==> config.mk <==
export PLATFORM = asap7
export DESIGN_NAME = wb_commit_unit
export DESIGN_NICKNAME = d
export VERILOG_FILES = /design/src/rtl/riscv_pkg.sv /design/src/rtl/sync_fifo.sv /design/src/rtl/wb_commit_unit.sv
export SDC_FILE = /design/constraint.sdc
export NUM_CORES = 1
export LEC_CHECK = 0
export BUFFER_PORTS_ARGS = -buffer_cell BUFx2_ASAP7_75t_R
export CORE_MARGIN = 0.75
export CORE_UTILIZATION = 55
export CORNER = TC
export DETAILED_ROUTE_END_ITERATION = 10
export GPL_TIMING_DRIVEN = 0
export HOLD_SLACK_MARGIN = 2.0
export PLACE_DENSITY_LB_ADDON = 0.1
export REMOVE_ABC_BUFFERS = 1
export SLEW_MARGIN = 15
export SYNTH_ARGS = -nofsm -noshare
export SYNTH_HDL_FRONTEND = slang
export SYNTH_SLANG_ARGS = --single-unit
==> constraint.sdc <==
# times in ps, capacitances in fF
create_clock -name clk -period 460 [get_ports clk]
set_clock_uncertainty 15 [all_clocks]
set_input_delay 92 -clock clk [delete_from_list [all_inputs] [get_ports clk]]
set_output_delay 92 -clock clk [all_outputs]
set_load 5 [all_outputs]
==> src/rtl/riscv_pkg.sv <==
// ============================================================================
// Module      : riscv_pkg
// Description : Shared RISC-V core constants, ResultSrc encodings and the
//               commit-trace entry layout.
// Revision    : 1.0 - initial release
// ============================================================================
`default_nettype none

package riscv_pkg;

  localparam int XLEN = 32;

  localparam logic [1:0] RESULT_ALU = 2'b00;
  localparam logic [1:0] RESULT_MEM = 2'b01;
  localparam logic [1:0] RESULT_PC4 = 2'b10;

  // Field order here is the bit order used for flat trace vectors (pc in MSBs).
  typedef struct packed {
    logic [XLEN-1:0] pc;
    logic [4:0]      rd;
    logic [XLEN-1:0] wdata;
    logic            we;
  } commit_trace_t;

endpackage : riscv_pkg

`default_nettype wire

==> src/rtl/sync_fifo.sv <==
// ============================================================================
// Module      : sync_fifo
// Description : Registered single-clock FIFO with simultaneous push/pop when
//               full and a sticky drop flag.
// Revision    : 1.0 - initial release
// ============================================================================
`default_nettype none

module sync_fifo #(
  parameter int WIDTH = 8,
  parameter int DEPTH = 4
) (
  input  logic                       clk,
  input  logic                       rst,
  input  logic                       push_i,
  input  logic [WIDTH-1:0]           wdata_i,
  input  logic                       pop_i,
  output logic                       valid_o,
  output logic [WIDTH-1:0]           rdata_o,
  output logic [$clog2(DEPTH):0]     count_o,
  output logic                       full_o,
  output logic                       overflow_o
);

  localparam int AW = $clog2(DEPTH);
  localparam int CW = AW + 1;
  localparam logic [CW-1:0] FULL_CNT = CW'(DEPTH);

  logic [WIDTH-1:0] mem_q [DEPTH];
  logic [AW-1:0]    wr_ptr_q, wr_ptr_d;
  logic [AW-1:0]    rd_ptr_q, rd_ptr_d;
  logic [CW-1:0]    count_q, count_d;
  logic             overflow_q, overflow_d;

  logic w_empty;
  logic w_full;
  logic w_pop;
  logic w_push_ok;
  logic w_drop;

  assign w_empty   = (count_q == '0);
  assign w_full    = (count_q == FULL_CNT);
  assign w_pop     = pop_i & ~w_empty;
  // A full FIFO still takes a push when the head leaves in the same cycle.
  assign w_push_ok = push_i & (~w_full | w_pop);
  assign w_drop    = push_i & w_full & ~w_pop;

  always_comb begin
    wr_ptr_d   = wr_ptr_q;
    rd_ptr_d   = rd_ptr_q;
    count_d    = count_q;
    overflow_d = overflow_q | w_drop;
    if (w_push_ok) begin
      wr_ptr_d = wr_ptr_q + AW'(1);
    end
    if (w_pop) begin
      rd_ptr_d = rd_ptr_q + AW'(1);
    end
    if (w_push_ok && !w_pop) begin
      count_d = count_q + CW'(1);
    end else if (!w_push_ok && w_pop) begin
      count_d = count_q - CW'(1);
    end
  end

  always_ff @(posedge clk) begin
    if (rst) begin
      wr_ptr_q   <= '0;
      rd_ptr_q   <= '0;
      count_q    <= '0;
      overflow_q <= 1'b0;
    end else begin
      wr_ptr_q   <= wr_ptr_d;
      rd_ptr_q   <= rd_ptr_d;
      count_q    <= count_d;
      overflow_q <= overflow_d;
    end
  end

  // Storage needs no reset; the head is masked whenever the FIFO is empty.
  always_ff @(posedge clk) begin
    if (!rst && w_push_ok) begin
      mem_q[wr_ptr_q] <= wdata_i;
    end
  end

  assign valid_o    = ~w_empty;
  assign rdata_o    = w_empty ? '0 : mem_q[rd_ptr_q];
  assign count_o    = count_q;
  assign full_o     = w_full;
  assign overflow_o = overflow_q;

endmodule : sync_fifo

`default_nettype wire

==> src/rtl/wb_commit_unit.sv <==
// ============================================================================
// Module      : wb_commit_unit
// Description : Writeback result select, register-file write qualification,
//               retired-instruction counter and commit-trace FIFO.
// Revision    : 1.0 - initial release
// ============================================================================
`default_nettype none

module wb_commit_unit #(
  parameter int XLEN        = riscv_pkg::XLEN,
  parameter int TRACE_DEPTH = 4
) (
  input  logic                         clk,
  input  logic                         rst,
  input  logic                         RegWriteW,
  input  logic [1:0]                   ResultSrcW,
  input  logic [XLEN-1:0]              ALUResultW,
  input  logic [XLEN-1:0]              ReadDataW,
  input  logic [XLEN-1:0]              PCPlus4W,
  input  logic [4:0]                   RdW,
  input  logic                         MEMWB_valid,
  output logic [XLEN-1:0]              ResultW,
  output logic                         RegFileWE,
  output logic [4:0]                   RdWB,
  output logic [63:0]                  InstRet,
  output logic                         trace_valid,
  output logic [XLEN-1:0]              trace_pc,
  output logic [4:0]                   trace_rd,
  output logic [XLEN-1:0]              trace_wdata,
  output logic                         trace_we,
  input  logic                         trace_ready,
  output logic                         trace_overflow,
  output logic [$clog2(TRACE_DEPTH):0] trace_count
);

  import riscv_pkg::*;

  // Flat entry: {pc, rd, wdata, we}, same field order as commit_trace_t.
  localparam int TW = 2 * XLEN + 6;

  logic [63:0]     instret_q, instret_d;
  logic [XLEN-1:0] w_result;
  logic [XLEN-1:0] w_pc;
  logic            w_we;
  logic [TW-1:0]   w_entry;
  logic [TW-1:0]   w_head;
  logic            w_full;

  always_comb begin
    w_result = ALUResultW;
    case (ResultSrcW)
      RESULT_MEM: w_result = ReadDataW;
      RESULT_PC4: w_result = PCPlus4W;
      default:    w_result = ALUResultW;
    endcase
  end

  assign w_we      = RegWriteW & MEMWB_valid & (RdW != 5'd0);
  assign w_pc      = PCPlus4W - XLEN'(4);
  assign w_entry   = {w_pc, RdW, w_result, w_we};

  assign ResultW   = w_result;
  assign RegFileWE = w_we;
  assign RdWB      = RdW;

  always_comb begin
    instret_d = instret_q;
    if (MEMWB_valid) begin
      instret_d = instret_q + 64'd1;
    end
  end

  always_ff @(posedge clk) begin
    if (rst) begin
      instret_q <= '0;
    end else begin
      instret_q <= instret_d;
    end
  end

  assign InstRet = instret_q;

  sync_fifo #(
    .WIDTH (TW),
    .DEPTH (TRACE_DEPTH)
  ) u_trace_fifo (
    .clk        (clk),
    .rst        (rst),
    .push_i     (MEMWB_valid),
    .wdata_i    (w_entry),
    .pop_i      (trace_ready),
    .valid_o    (trace_valid),
    .rdata_o    (w_head),
    .count_o    (trace_count),
    .full_o     (w_full),
    .overflow_o (trace_overflow)
  );

  assign trace_we    = w_head[0];
  assign trace_wdata = w_head[XLEN:1];
  assign trace_rd    = w_head[XLEN+5:XLEN+1];
  assign trace_pc    = w_head[TW-1:XLEN+6];

  logic w_unused;
  assign w_unused = w_full;

endmodule : wb_commit_unit

`default_nettype wire

==> Word level (Yosys, flattened, before mapping) <==
Memory sizes are Yosys's and may differ from the RTL's. A register that Yosys moved wholly into a read port is not among the register bits.
Cells that the tools add are included.
{ "totals": {"latchBits": 0, "in_bits": 108, "n_memories": 1, "out_inout_bits": 177, "mem_bits_rw": 280, "register_bits": 72, "mem_bits_ro": 0} }
{ "classes": {"reduce_logical": 9, "n_div": 0, "muxes": 8, "addsub": 6, "n_eq_ne": 3, "bitwise_logic": 11, "order_cmp": 0, "multipliers": 0, "shift": 0} }
{ "memory_table": {"columns": ["memory", "words", "width", "read_ports", "rd_clocked_by_memory_dff", "wr", "line", "rtl"], "rows": [
  ["u_trace_fifo.mem_q", 4, 70, 1, 1, 1, "sync_fifo.sv:29", "logic [WIDTH-1:0] mem_q [DEPTH];"]
]} }
{ "ops": {"columns": ["operator", "count"], "rows": [
  ["2-to-1 mux 70 bit", 1],
  ["adder 64 x 1 -> 64 bit (second input constant)", 1],
  ["case mux 32 bit (2 select lines)", 1],
  ["subtractor 32 x 3 -> 32 bit (second input constant)", 1],
  ["bitwise AND 1 bit", 6],
  ["2-to-1 mux 3 bit", 2],
  ["nonzero test 5 bit", 1],
  ["adder 2 x 1 -> 2 bit (second input constant)", 2],
  ["2-to-1 mux 2 bit", 2],
  ["adder 3 x 1 -> 3 bit (second input constant)", 1],
  ["== test 3 bit (second input constant)", 1],
  ["logical AND 1 bit", 3],
  ["zero test 1 bit", 3],
  ["zero test 3 bit", 1],
  ["NOT 1 bit", 3],
  ["subtractor 3 x 1 -> 3 bit (second input constant)", 1],
  ["== test 2 x 1 -> 1 bit (second input constant)", 1],
  ["== test 2 bit (second input constant)", 1],
  ["2-to-1 mux 1 bit", 2],
  ["bitwise OR 1 bit", 2],
  ["nonzero test 2 bit", 1]
]} }

==> Longest topological paths before layout <==
Gate-level depths: netlist of the first run.
{ "logic_depth": {"depth_word": 9, "depth_mapped": 9, "depth_no_buf": 5} }

==> By module <==
From an unflattened synthesis of the first run, not the netlist that was laid out.
{ "unflattened": {"cells_unflattened": 2405, "hier_area_um2": 289.792} }
{ "by_module_without_submodules": {"columns": ["mod", "n_inst", "seq_area_each_um2", "area_per_inst_um2", "cells_per_inst"], "rows": [
  ["sync_fifo", 1, 84.564, 206.846, 1639],
  ["wb_commit_unit", 1, 18.662, 82.946, 766]
]} }

==> Worst setup path before layout of the first run <==
No wires, ideal clock.
{ "synth_timing": {"kind": "input port to output port", "start": "in ResultSrcW[1]", "end": "out ResultW[10]", "arrival_ps": 304.5, "stages": 8, "n_path_buf": 5, "slack_ps": 48.5, "cell_sequence": "BUFx2 > BUFx2 > INVx1 > BUFx2 > AO21x1 > OA21x2 > BUFx2 > BUFx2"} }
{ "synth_between": {"elab_chain_len": 2, "word_cells_on_any_way": 3} }
{ "synth_lines": {"columns": ["item", "line", "rtl"], "rows": [
  ["start, declared", "wb_commit_unit.sv:16", "input logic [1:0] ResultSrcW,"],
  ["== test 2 bit / == test 2 x 1 -> 1 bit (equally long branches)", "wb_commit_unit.sv:51", "case (ResultSrcW)"],
  ["case mux 32 bit (2 select lines) *", "wb_commit_unit.sv:51", null],
  ["end, declared", "wb_commit_unit.sv:22", "output logic [XLEN-1:0] ResultW,"]
]} }
Every way passes the cells marked *; elsewhere a longest branch is shown, timed or not.

==> results of run 1 <==
power by group through the flow:
| stage | sequential [mW] | clock, mW | combinational (mW) |
|---|---|---|---|
| final | 1.41 | 0.641 | 0.941 |
| after CTS | 1.41 | 0.644 | 0.925 |
| after global placement | 1.45 | 0 | 0.886 |
| after global routing | 1.42 | 0.669 | 0.982 |
| after floorplan | 1.44 | 0 | 0.743 |
| after detailed placement | 1.44 | 0 | 0.893 |
routing by layer:
metal	part of all wire	track usage
M5	0.027	0.0257
M3	0.50	0.285
M4	0.10	0.0318
M7	0	0
M2	0.37	0.302
M6	0	0
layout by cell type (no fill, tap or decap), drive strengths merged, types with 28 or more instances in the layout:
master  synthesis  final
BUF           242    425
DFFHQN        354    354
NAND2         348    348
INV           287    291
OA21          283    283
OA211         175    175
AND2          151    151
AO21          149    149
OR4            74     74
OR3            71     71
NOR2           43     43
XNOR2          39     39
OR2            32     32
OR5            28     28
sequential cells by signal (all words and copies together) (netlist names), named ones only:
register	count
u_trace_fifo.mem_q	280
InstRet	64
u_trace_fifo.overflow_o	1
u_trace_fifo.count_o	3
u_trace_fifo.rd_ptr_q	2
u_trace_fifo.wr_ptr_q	2
worst paths after layout:
path	end	slack, ps	cells after the start
min reg2reg	u_trace_fifo.mem_q[1][40]	40	1
max	trace_pc[16]	-2	8
min	u_trace_fifo.mem_q[0][37]	11	2
max reg2reg	u_trace_fifo.mem_q[0][17]	59	11
what timing repair did:
item / 4_1_cts / 5_1_grt
gates resized for setup: 93 / 72
cloned: 24 / 6
endpoints found under the setup margin: 74 / 76
pin swaps: 7 / 28
hold buffers: 0 / 0
setup buffers: 16 / 0
synth_stat cells, drive strengths merged:
cell type	count	area [µm²]
OA31	5	1.09
NOR2	43	3.76
OR2	32	2.80
OA21	283	28.9
OR3	71	6.21
AOI211	1	0.175
OAI21	23	2.68
NOR3	16	2.57
OR5	28	3.27
INV	287	12.6
XNOR2	39	6.34
BUF	242	18.0
AND2	151	13.2
AO22	1	0.131
OA211	175	20.4
AND3	25	2.19
AND4	10	1.02
AO31	2	0.467
AO21	149	13.0
DFFHQN	354	103
XOR2	6	0.962
AOI21	27	3.15
NAND2	348	30.4
OR4	74	7.55
AND5	11	1.28
area by class of cell:
type | count | area [µm²] | share of cell area
clock inverters | 4 | 0.321 | 0.000990
repair buffers | 395 | 43.5 | 0.134
clock buffers | 30 | 7.13 | 0.0220
inverters | 287 | 12.7 | 0.0391
multi-input cells | 1520 | 152 | 0.470
well taps | 168 | 4.90 | 0.0151
flip-flops and latches | 354 | 103 | 0.319
kinds of logic (layout without fill, tap and decap cells):
| logic type | after synthesis | after routing |
|---|---|---|
| AO/OA/AOI/OAI | 666 | 666 |
| flip-flops | 354 | 354 |
| AND/OR/NAND/NOR | 809 | 809 |
| XOR/XNOR | 45 | 45 |
| buffers and inverters | 529 | 716 |
metrics by stage:
| stage | worst slack, ps | std cells | total power [mW] | utilization | cell area (µm²) |
|---|---|---|---|---|---|
| floorplan | -749 | 2161 | 2.18 | - | 267 |
| global placement | -996 | 2613 | 2.33 | 0.568 | 293 |
| detailed placement | -66.9 | 2678 | 2.33 | 0.593 | 306 |
| CTS | 0.0559 | 2752 | 2.98 | 0.622 | 321 |
| global route | -11.9 | 2758 | 3.07 | 0.629 | 324 |
| finish | -1.73 | 2758 | 2.99 | 0.629 | 324 |
==> flow_metrics.env, run 1 <==
export IMPL_outcome="finished, violations left"
export IMPL_violations_in_the_final_reports="setup timing"
export IMPL_area_growth_syn_to_layout_pct=13.6
export IMPL_numCtsBuffers=20
export IMPL_post_synth_xor_area_fraction=0.0256
export IMPL_unrepaired_setup_endpoints_after_global_routing="true"
export IMPL_simple_gate_area_share_of_the_yosys_netlist=0.260
export IMPL_final_net_count=2686
export IMPL_detail_route_wirelength_mm=6.71
export IMPL_cap_viol_max_count=0
export IMPL_core_area_um2=516
export IMPL_critical_path_reg2reg_startpoint="u_trace_fifo.count_o[0]"
export IMPL_worstSetupPathType="register to primary output"
export IMPL_synth_area_per_cell_um2=0.119
export IMPL_timing_worst_slew_pin_value_ps=211
export IMPL_power_frac_comb=0.315
export IMPL_synth_seq_area_share=0.362
export IMPL_clock_tree_buffer_depth=3
export IMPL_viasPerCell=7.77
export IMPL_hold_path_class="primary input to register"
export IMPL_first_global_vias=19500
export IMPL_dp_hpwl_mm=4.62
export IMPL_slew_limit_headroom=0.340
export IMPL_layout_worst_path_cycle_share=1.00
export IMPL_timing_final_setup_violations=3
export IMPL_drt_iter0_markers=488
export IMPL_antenna_diode_count=0
export IMPL_hold_path_startpoint="RdW[4]"
export IMPL_tns_ps=-1.95
export IMPL_num_rows=84
export IMPL_wirelength_m2_mm=2.49
export IMPL_globalplace_congestion=0.562
export IMPL_post_synth_instance_area_um2=285
export IMPL_critical_path_top_cell_by_count="BUFx16f_ASAP7_75t_R"
export IMPL_h_tree_level_count=1
export IMPL_synth_comb_area_leader="simple AND/OR/NAND/NOR gates"
export IMPL_power_static_leakage_nw=324
export IMPL_compound_gate_portion_of_the_synthesized_area=0.245
export IMPL_ant_nets=0
export IMPL_drt_pre_antenna_iters=4
export IMPL_worst_hold_slack_ps=11.4
export IMPL_timing_critical_path_from_type="register"
export IMPL_power_ir_vdd_worst_mv=3.47
export IMPL_insertion_delay_ps=92
export IMPL_worst_path_buf_inv=5
export IMPL_switching_share=0.284
export IMPL_initial_utilization=0.554
export IMPL_final_critical_path_setup_slack_ps=-1.73
export IMPL_required_ps=353
export IMPL_fmaxAchievable_ghz=2.17
export IMPL_synthCells=2403
export IMPL_wl_per_cell_um=2.43
export IMPL_clock_sinks=354
export IMPL_yosys_warning_count=1
export IMPL_die_area_um2=589
export IMPL_power_switching_mw=0.849
export IMPL_postSynthRegisterBits=354
export IMPL_arithmetic_cell_share_of_the_synthesized_area_counting_full_adders_half_adders_and_majority_gates=0
export IMPL_die_width_um=24.3
export IMPL_port_buffers=284
export IMPL_num_fill_cells=2751
export IMPL_vias=21400
export IMPL_floorplan_die_height_um=24.3
export IMPL_grt_first_pass_wirelength_mm=10.2
export IMPL_worstPathCellList="BUFx12f > BUFx16f > BUFx16f > BUFx16f > NAND2x2 > OA211x2 > OA21x2 > BUFx6f"
export IMPL_top_level_ports=285
export IMPL_grt_start_max_net_pins=65
export IMPL_category_of_cells_accounting_for_the_largest_share_of_critical_path_delay="buffers and inverters"
export IMPL_critical_path_peak_fanout=7
export IMPL_critical_path_slowest_cell="DFFHQNx3_ASAP7_75t_R"
export IMPL_worst_setup_path_end_kind="primary output"
export IMPL_share_of_post_route_cells_with_drive_strength_above_1=0.438
export IMPL_timing_final_max_slew_violations=0
export IMPL_clk_pwr_share=0.214
export IMPL_cts_root_buf="BUFx8_ASAP7_75t_R"
export IMPL_drt_drc_violations_left=0
export IMPL_grt_use_total=0.133
export IMPL_clock_tree_from_tritoncts="built"
export IMPL_yosys_cell_types_count=29
export IMPL_powerDensity_nw_per_um2=9230
export IMPL_wl_m4_um=688
export IMPL_power_internal_mw=2.14
export IMPL_cp_arrival_ps=355
export IMPL_cts_reportedPaths_clkPinSlew_ps=22
export IMPL_grt_ovfl_total=0
export IMPL_hold_violations=0
export IMPL_m3_routed_length_mm=3.36
export IMPL_final_period_minus_worst_setup_slack_ps=462
export IMPL_max_stage_delay_ps=76
export IMPL_power_sequential_fraction=0.471
Power figures use the tool's default switching activity.
==> run 2, diff against run 1 <==
BUFFER_PORTS_ARGS = -buffer_cell BUFx4_ASAP7_75t_R   (was -buffer_cell BUFx2_ASAP7_75t_R)
GPL_TIMING_DRIVEN = default   (was 0)
==> run 2 against run 1 <==
  * The run ends with slew limit, setup timing unresolved
  * Power up 0.95%
  * Final area decreased by 2.1%
  * Fmax decreased by 15%
  * Count of clock-buffer cells in the layout up 1
  * Wire length down 3.0%
  * Sequential power hardly changed
  * Core utilization is 1.3 points lower
  * Die area is the same
  * Non-clock buffer count down 64
  * Setup slack got worse by 84 ps
  * Worst hold slack improved by 5.4 ps
  * Final cell count decreased by 2.3%
  * Critical endpoint is now u_trace_fifo.mem_q[0][1]
==> flow_metrics.env, run 2 (synthesized netlist as in run 1, its figures left out) <==
export IMPL_outcome="finished, violations left"
export IMPL_violations_in_the_final_reports="slew limit, setup timing"
export IMPL_power_switching_mw=0.833
export IMPL_hold_path_startpoint="RdW[3]"
export IMPL_most_common_layout_cells="DFFHQNx1_ASAP7_75t_R, NAND2x1_ASAP7_75t_R, INVx1_ASAP7_75t_R, OA21x2_ASAP7_75t_R, BUFx4_ASAP7_75t_R"
export IMPL_port_buffers=284
export IMPL_worstSetupPathType="register to register"
export IMPL_whs_path_depth=2
export IMPL_fmaxAchievable_ghz=1.83
export IMPL_final_standard_cell_area_without_fillers_um2=317
export IMPL_critical_path_peak_fanout=118
export IMPL_num_fill_cells=2775
export IMPL_wl_m4_um=636
export IMPL_cts_root_buf="BUFx8_ASAP7_75t_R"
export IMPL_power_frac_comb=0.306
export IMPL_insertion_delay_ps=93
export IMPL_first_global_vias=19200
export IMPL_share_of_post_route_cells_with_drive_strength_above_1=0.420
export IMPL_antenna_diode_count=0
export IMPL_largest_register_ffs=280
export IMPL_timing_critical_path_from_type="register"
export IMPL_finish_utilization=0.615
export IMPL_placed_area_um2=307
export IMPL_wirelength_m2_mm=2.48
export IMPL_drt_drc_violations_left=0
export IMPL_clock_tree_from_tritoncts="built"
export IMPL_hold_path_end="u_trace_fifo.mem_q[0][36]"
export IMPL_clock_tree_buffer_depth=3
export IMPL_top_level_ports=285
export IMPL_die_area_um2=589
export IMPL_grt_use_total=0.129
export IMPL_viasPerCell=7.84
export IMPL_die_width_um=24.3
export IMPL_layout_worst_path_cycle_share=1.19
export IMPL_power_sequential_fraction=0.466
export IMPL_initial_utilization=0.554
export IMPL_worst_setup_path_end_kind="register"
export IMPL_num_rows=84
export IMPL_floorplan_die_height_um=24.3
export IMPL_critical_path_top_cell_by_count="NAND2x1_ASAP7_75t_R"
export IMPL_slew_limit_headroom=-0.853
export IMPL_power_static_leakage_nw=302
export IMPL_unrepaired_setup_endpoints_after_global_routing="true"
export IMPL_hold_path_class="primary input to register"
export IMPL_required_ps=520
export IMPL_area_growth_syn_to_layout_pct=11.2
export IMPL_max_stage_delay_ps=72
export IMPL_clock_sinks=354
export IMPL_cts_reportedPaths_clkPinSlew_ps=17
export IMPL_ant_nets=0
export IMPL_vias=21100
export IMPL_grt_start_max_net_pins=119
export IMPL_drt_pre_antenna_iters=4
export IMPL_critical_path_reg2reg_startpoint="u_trace_fifo.count_o[0]"
export IMPL_power_ir_vdd_worst_mv=3.90
export IMPL_grt_ovfl_total=0
export IMPL_worstRegToRegCells=6
export IMPL_timing_final_max_slew_violations=81
export IMPL_final_net_count=2622
export IMPL_globalplace_congestion=0.561
export IMPL_numCtsBuffers=20
export IMPL_final_common_cell="DFFHQNx1_ASAP7_75t_R"
export IMPL_power_internal_mw=2.19
export IMPL_tns_ps=-2075
export IMPL_switching_share=0.276
export IMPL_grt_first_pass_wirelength_mm=9.86
export IMPL_critical_path_slowest_cell="DFFHQNx1_ASAP7_75t_R"
export IMPL_clk_pwr_share=0.228
export IMPL_cp_arrival_ps=606
export IMPL_design_power_total_mw=3.02
export IMPL_dp_hpwl_mm=4.36
export IMPL_timing_worst_slew_pin_value_ps=593
export IMPL_m3_routed_length_mm=3.22
export IMPL_h_tree_level_count=1
export IMPL_r2r_end="u_trace_fifo.mem_q[0][1]"
export IMPL_powerDensity_nw_per_um2=9510
export IMPL_numPlacedInstances=2655
export IMPL_cap_viol_max_count=0
export IMPL_fin_cells=2694
export IMPL_top_register="u_trace_fifo.mem_q"
export IMPL_r2r_setup_slack_ps=-86
export IMPL_hold_violations=0
export IMPL_core_area_um2=516
export IMPL_wl_per_cell_um=2.42
export IMPL_final_critical_path_setup_slack_ps=-86.1
export IMPL_final_period_minus_worst_setup_slack_ps=546
export IMPL_drt_iter0_markers=481
export IMPL_detail_route_wirelength_mm=6.51
export IMPL_timing_final_setup_violations=39
export IMPL_post_cts_hold_buffer_count=0
export IMPL_worstPathCellList="NAND2x1 > OAI21x1 > OR4x1 > BUFx24 > NAND2x1 > OA21x2"
==> run 2: area by class of cell <==
class                   instances  area, µm²  area share
multi-input cells            1520        152       0.479
flip-flops and latches        354        103       0.326
repair buffers                331       36.3       0.114
inverters                     287       12.6      0.0397
clock buffers                  31       8.11      0.0256
well taps                     168       4.90      0.0154
clock inverters                 3      0.248    0.000781
==> run 2: what timing repair did <==
| action | in CTS | in global routing |
|---|---|---|
| resized for setup | 5 | 12 |
| pin swaps | 0 | 37 |
| cloned | 1 | 2 |
| setup buffers | 1 | 1 |
| setup endpoints to repair | 66 | 51 |
==> run 2: worst max path at each step <==
| stage | startpoint | end | slack (ps) | cells past startpoint |
|---|---|---|---|---|
| 2_1_floorplan | register | trace_pc[0] | -749 | 2 |
| 3_3_place_gp | PCPlus4W[5] | u_trace_fifo.mem_q[0][69] | 50 | 7 |
| 3_5_place_dp | PCPlus4W[5] | u_trace_fifo.mem_q[2][69] | 45 | 7 |
| 4_1_cts | register | trace_pc[29] | 3 | 5 |
| 5_1_grt | register | trace_pc[30] | -3 | 6 |
| 6_report | u_trace_fifo.count_o[0] | u_trace_fifo.mem_q[0][1] | -86 | 6 |
==> run 2: power by group through the flow <==
stage	combinational (mW)	clock, mW	sequential (mW)
2_1_floorplan	0.743	0	1.44
3_3_place_gp	0.905	0	1.44
3_5_place_dp	0.913	0	1.44
4_1_cts	0.920	0.693	1.41
5_1_grt	0.962	0.719	1.42
6_report	0.923	0.688	1.41
==> run 2: critical path, delay by kind of cell, from the launching register on <==
kind | cells | cell delay (ps)
AO/OA/AOI/OAI | 2 | 61
buffers and inverters | 1 | 36
flip-flops | 1 | 72
AND/OR/NAND/NOR | 3 | 155
==> run 2: routing by layer <==
metal	share of wire	global-route usage	up-vias
M4	0.098	0.0268	220
M5	0.027	0.0223	0
M2	0.38	0.300	11500
M6	0	0	0
M1	-	-	8152
M3	0.49	0.273	1260
M7	0	0	-
==> run 2: metrics by stage <==
step | worst slack [ps] | hold slack (ps)
2_1_floorplan | -749 | 36.0
5_1_grt | -3.39 | 13.9
3_5_place_dp | 45.5 | 39.9
3_3_place_gp | 50.0 | 39.3
4_1_cts | 2.52 | 14.7
6_report | -86.1 | 16.9
==> run 3, diff against run 2 <==
PLACE_DENSITY_LB_ADDON = 0.2   (was 0.1)
==> run 3 against run 2 <==
  * The run ends with setup timing unresolved
  * Worst hold slack got worse by 6.0 ps
  * Sequential cell count unchanged
  * Die area did not move
  * Register-to-register slack better by 160 ps
  * Critical path depth decreased by 2
  * First-iteration DRC count decreased by 4.6%
  * Clock power grew 6.0%
  * Setup slack better by 64 ps
  * Wire length grew 0.41%
  * Combinational power barely moved
  * Sequential power about the same
==> flow_metrics.env, run 3 (synthesized netlist as in run 1, its figures left out) <==
export IMPL_first_global_vias=19300
export IMPL_power_internal_mw=2.22
export IMPL_timing_worst_slew_pin_value_ps=167
export IMPL_worst_hold_slack_ps=10.9
export IMPL_globalplace_congestion=0.553
export IMPL_cap_viol_max_count=0
export IMPL_drt_pre_antenna_iters=6
export IMPL_die_area_um2=589
export IMPL_worstSetupPathType="register to primary output"
export IMPL_r2r_setup_slack_ps=77
export IMPL_timing_critical_path_from_type="register"
export IMPL_largest_register_ffs=280
export IMPL_die_width_um=24.3
export IMPL_top_level_ports=285
export IMPL_category_of_cells_accounting_for_the_largest_share_of_critical_path_delay="compound AO/OA/AOI/OAI gates"
export IMPL_core_area_um2=516
export IMPL_viasPerCell=7.87
export IMPL_area_growth_syn_to_layout_pct=11.4
export IMPL_most_common_layout_cells="DFFHQNx1_ASAP7_75t_R, NAND2x1_ASAP7_75t_R, INVx1_ASAP7_75t_R, BUFx4_ASAP7_75t_R, OA21x2_ASAP7_75t_R"
export IMPL_cts_reportedPaths_clkPinSlew_ps=16
export IMPL_grt_first_pass_wirelength_mm=10.0
export IMPL_clock_sinks=354
export IMPL_placed_area_um2=308
export IMPL_tns_ps=-914
export IMPL_outcome="finished, violations left"
export IMPL_detail_route_wirelength_mm=6.54
export IMPL_insertion_delay_ps=93
export IMPL_num_fill_cells=2757
export IMPL_worstRegToRegCells=5
export IMPL_fmaxAchievable_ghz=2.07
export IMPL_initial_utilization=0.554
export IMPL_timing_final_max_slew_violations=0
export IMPL_final_net_count=2632
export IMPL_switching_share=0.274
export IMPL_power_frac_comb=0.302
export IMPL_final_common_cell="DFFHQNx1_ASAP7_75t_R"
export IMPL_layout_worst_path_cycle_share=1.05
export IMPL_power_switching_mw=0.837
export IMPL_grt_ovfl_total=0
export IMPL_critical_path_endpoint="trace_pc[16]"
export IMPL_worstPathCellList="BUFx8 > OA211x2 > OA21x2 > BUFx4"
export IMPL_clock_tree_from_tritoncts="built"
export IMPL_drt_drc_violations_left=0
export IMPL_timing_final_setup_violations=61
export IMPL_clk_pwr_share=0.238
export IMPL_numCtsBuffers=20
export IMPL_hold_path_class="primary input to register"
export IMPL_hold_violations=0
export IMPL_grt_start_max_net_pins=81
export IMPL_num_rows=84
export IMPL_power_static_leakage_nw=303
export IMPL_cts_root_buf="BUFx8_ASAP7_75t_R"
export IMPL_cp_arrival_ps=375
export IMPL_power_ir_vdd_worst_mv=3.29
export IMPL_worst_path_buf_inv=2
export IMPL_critical_path_reg2reg_startpoint="InstRet[11]"
export IMPL_final_period_minus_worst_setup_slack_ps=482
export IMPL_unrepaired_setup_endpoints_after_global_routing="true"
export IMPL_required_ps=353
export IMPL_powerDensity_nw_per_um2=9620
export IMPL_slew_limit_headroom=0.479
export IMPL_floorplan_die_height_um=24.3
export IMPL_clock_tree_buffer_depth=3
export IMPL_power_sequential_fraction=0.460
export IMPL_r2r_end="InstRet[32]"
export IMPL_critical_path_slowest_cell="OA211x2_ASAP7_75t_R"
export IMPL_critical_path_peak_fanout=70
export IMPL_port_buffers=284
export IMPL_worst_setup_path_end_kind="primary output"
export IMPL_finish_utilization=0.617
export IMPL_ant_nets=0
export IMPL_final_critical_path_setup_slack_ps=-22.5
export IMPL_h_tree_level_count=1
export IMPL_antenna_diode_count=0
export IMPL_design_power_total_mw=3.06
export IMPL_dp_hpwl_mm=4.51
export IMPL_critical_path_depth=4
export IMPL_share_of_post_route_cells_with_drive_strength_above_1=0.421
export IMPL_top_register="u_trace_fifo.mem_q"
export IMPL_violations_in_the_final_reports="setup timing"
export IMPL_grt_use_total=0.131
export IMPL_final_standard_cell_area_without_fillers_um2=318
export IMPL_drt_iter0_markers=459
export IMPL_wl_per_cell_um=2.42
export IMPL_vias=21300
export IMPL_max_stage_delay_ps=78
==> run 3: cell count changes in the layout (fill, tap and decap cells not counted), sizes merged <==
cell  delta
BUF     +10
==> run 3: through the flow <==
step           setup WS (ps)  instances
6_report               -22.5       2704
3_5_place_dp            33.1       2666
3_3_place_gp            34.2       2666
2_1_floorplan           -749       2161
4_1_cts               0.0925       2704
5_1_grt               -0.477       2704
==> run 3: how the worst min path moves through the flow <==
stage | from | endpoint | slack (ps) | cells after the start
finish | rst | register | 11 | 2
global placement | u_trace_fifo.mem_q[0][47] | u_trace_fifo.mem_q[0][47] | 39 | 1
CTS | rst | register | 7 | 2
detailed placement | u_trace_fifo.mem_q[0][49] | u_trace_fifo.mem_q[0][49] | 40 | 1
floorplan | u_trace_fifo.overflow_o | u_trace_fifo.overflow_o | 36 | 1
global route | rst | register | 6 | 2
==> run 3: final cells by class <==
| cell class | count | area (µm²) | share of cell area |
|---|---|---|---|
| Multi-Input combinational cell | 1520 | 152 | 0.477 |
| Clock inverter | 3 | 0.219 | 0.000688 |
| Timing Repair Buffer | 341 | 36.5 | 0.115 |
| Sequential cell | 354 | 103 | 0.325 |
| Inverter | 287 | 12.6 | 0.0396 |
| Clock buffer | 31 | 8.82 | 0.0277 |
| Tap cell | 168 | 4.90 | 0.0154 |
==> run 3: power by group through the flow <==
| stage | Sequential, mW | Clock (mW) | Combinational (mW) |
|---|---|---|---|
| 3_3_place_gp | 1.44 | 0 | 0.906 |
| 3_5_place_dp | 1.44 | 0 | 0.916 |
| 2_1_floorplan | 1.44 | 0 | 0.743 |
| 4_1_cts | 1.41 | 0.732 | 0.923 |
| 5_1_grt | 1.42 | 0.758 | 0.964 |
| 6_report | 1.41 | 0.729 | 0.924 |
==> run 3: what timing repair did <==
action / 4_1_cts / 5_1_grt
resized for setup: 13 / 14
endpoints found under the hold margin: 0 / 0
pin swaps: 0 / 3
hold buffers: 0 / 0
setup buffers: 4 / 0
setup endpoints to repair: 71 / 49
==> run 3: metal layers <==
metal	track usage	routed length [µm]
M3	0.279	3250
M6	0	0
M2	0.305	2430
M7	0	0
M5	0.0195	149
M4	0.0293	708
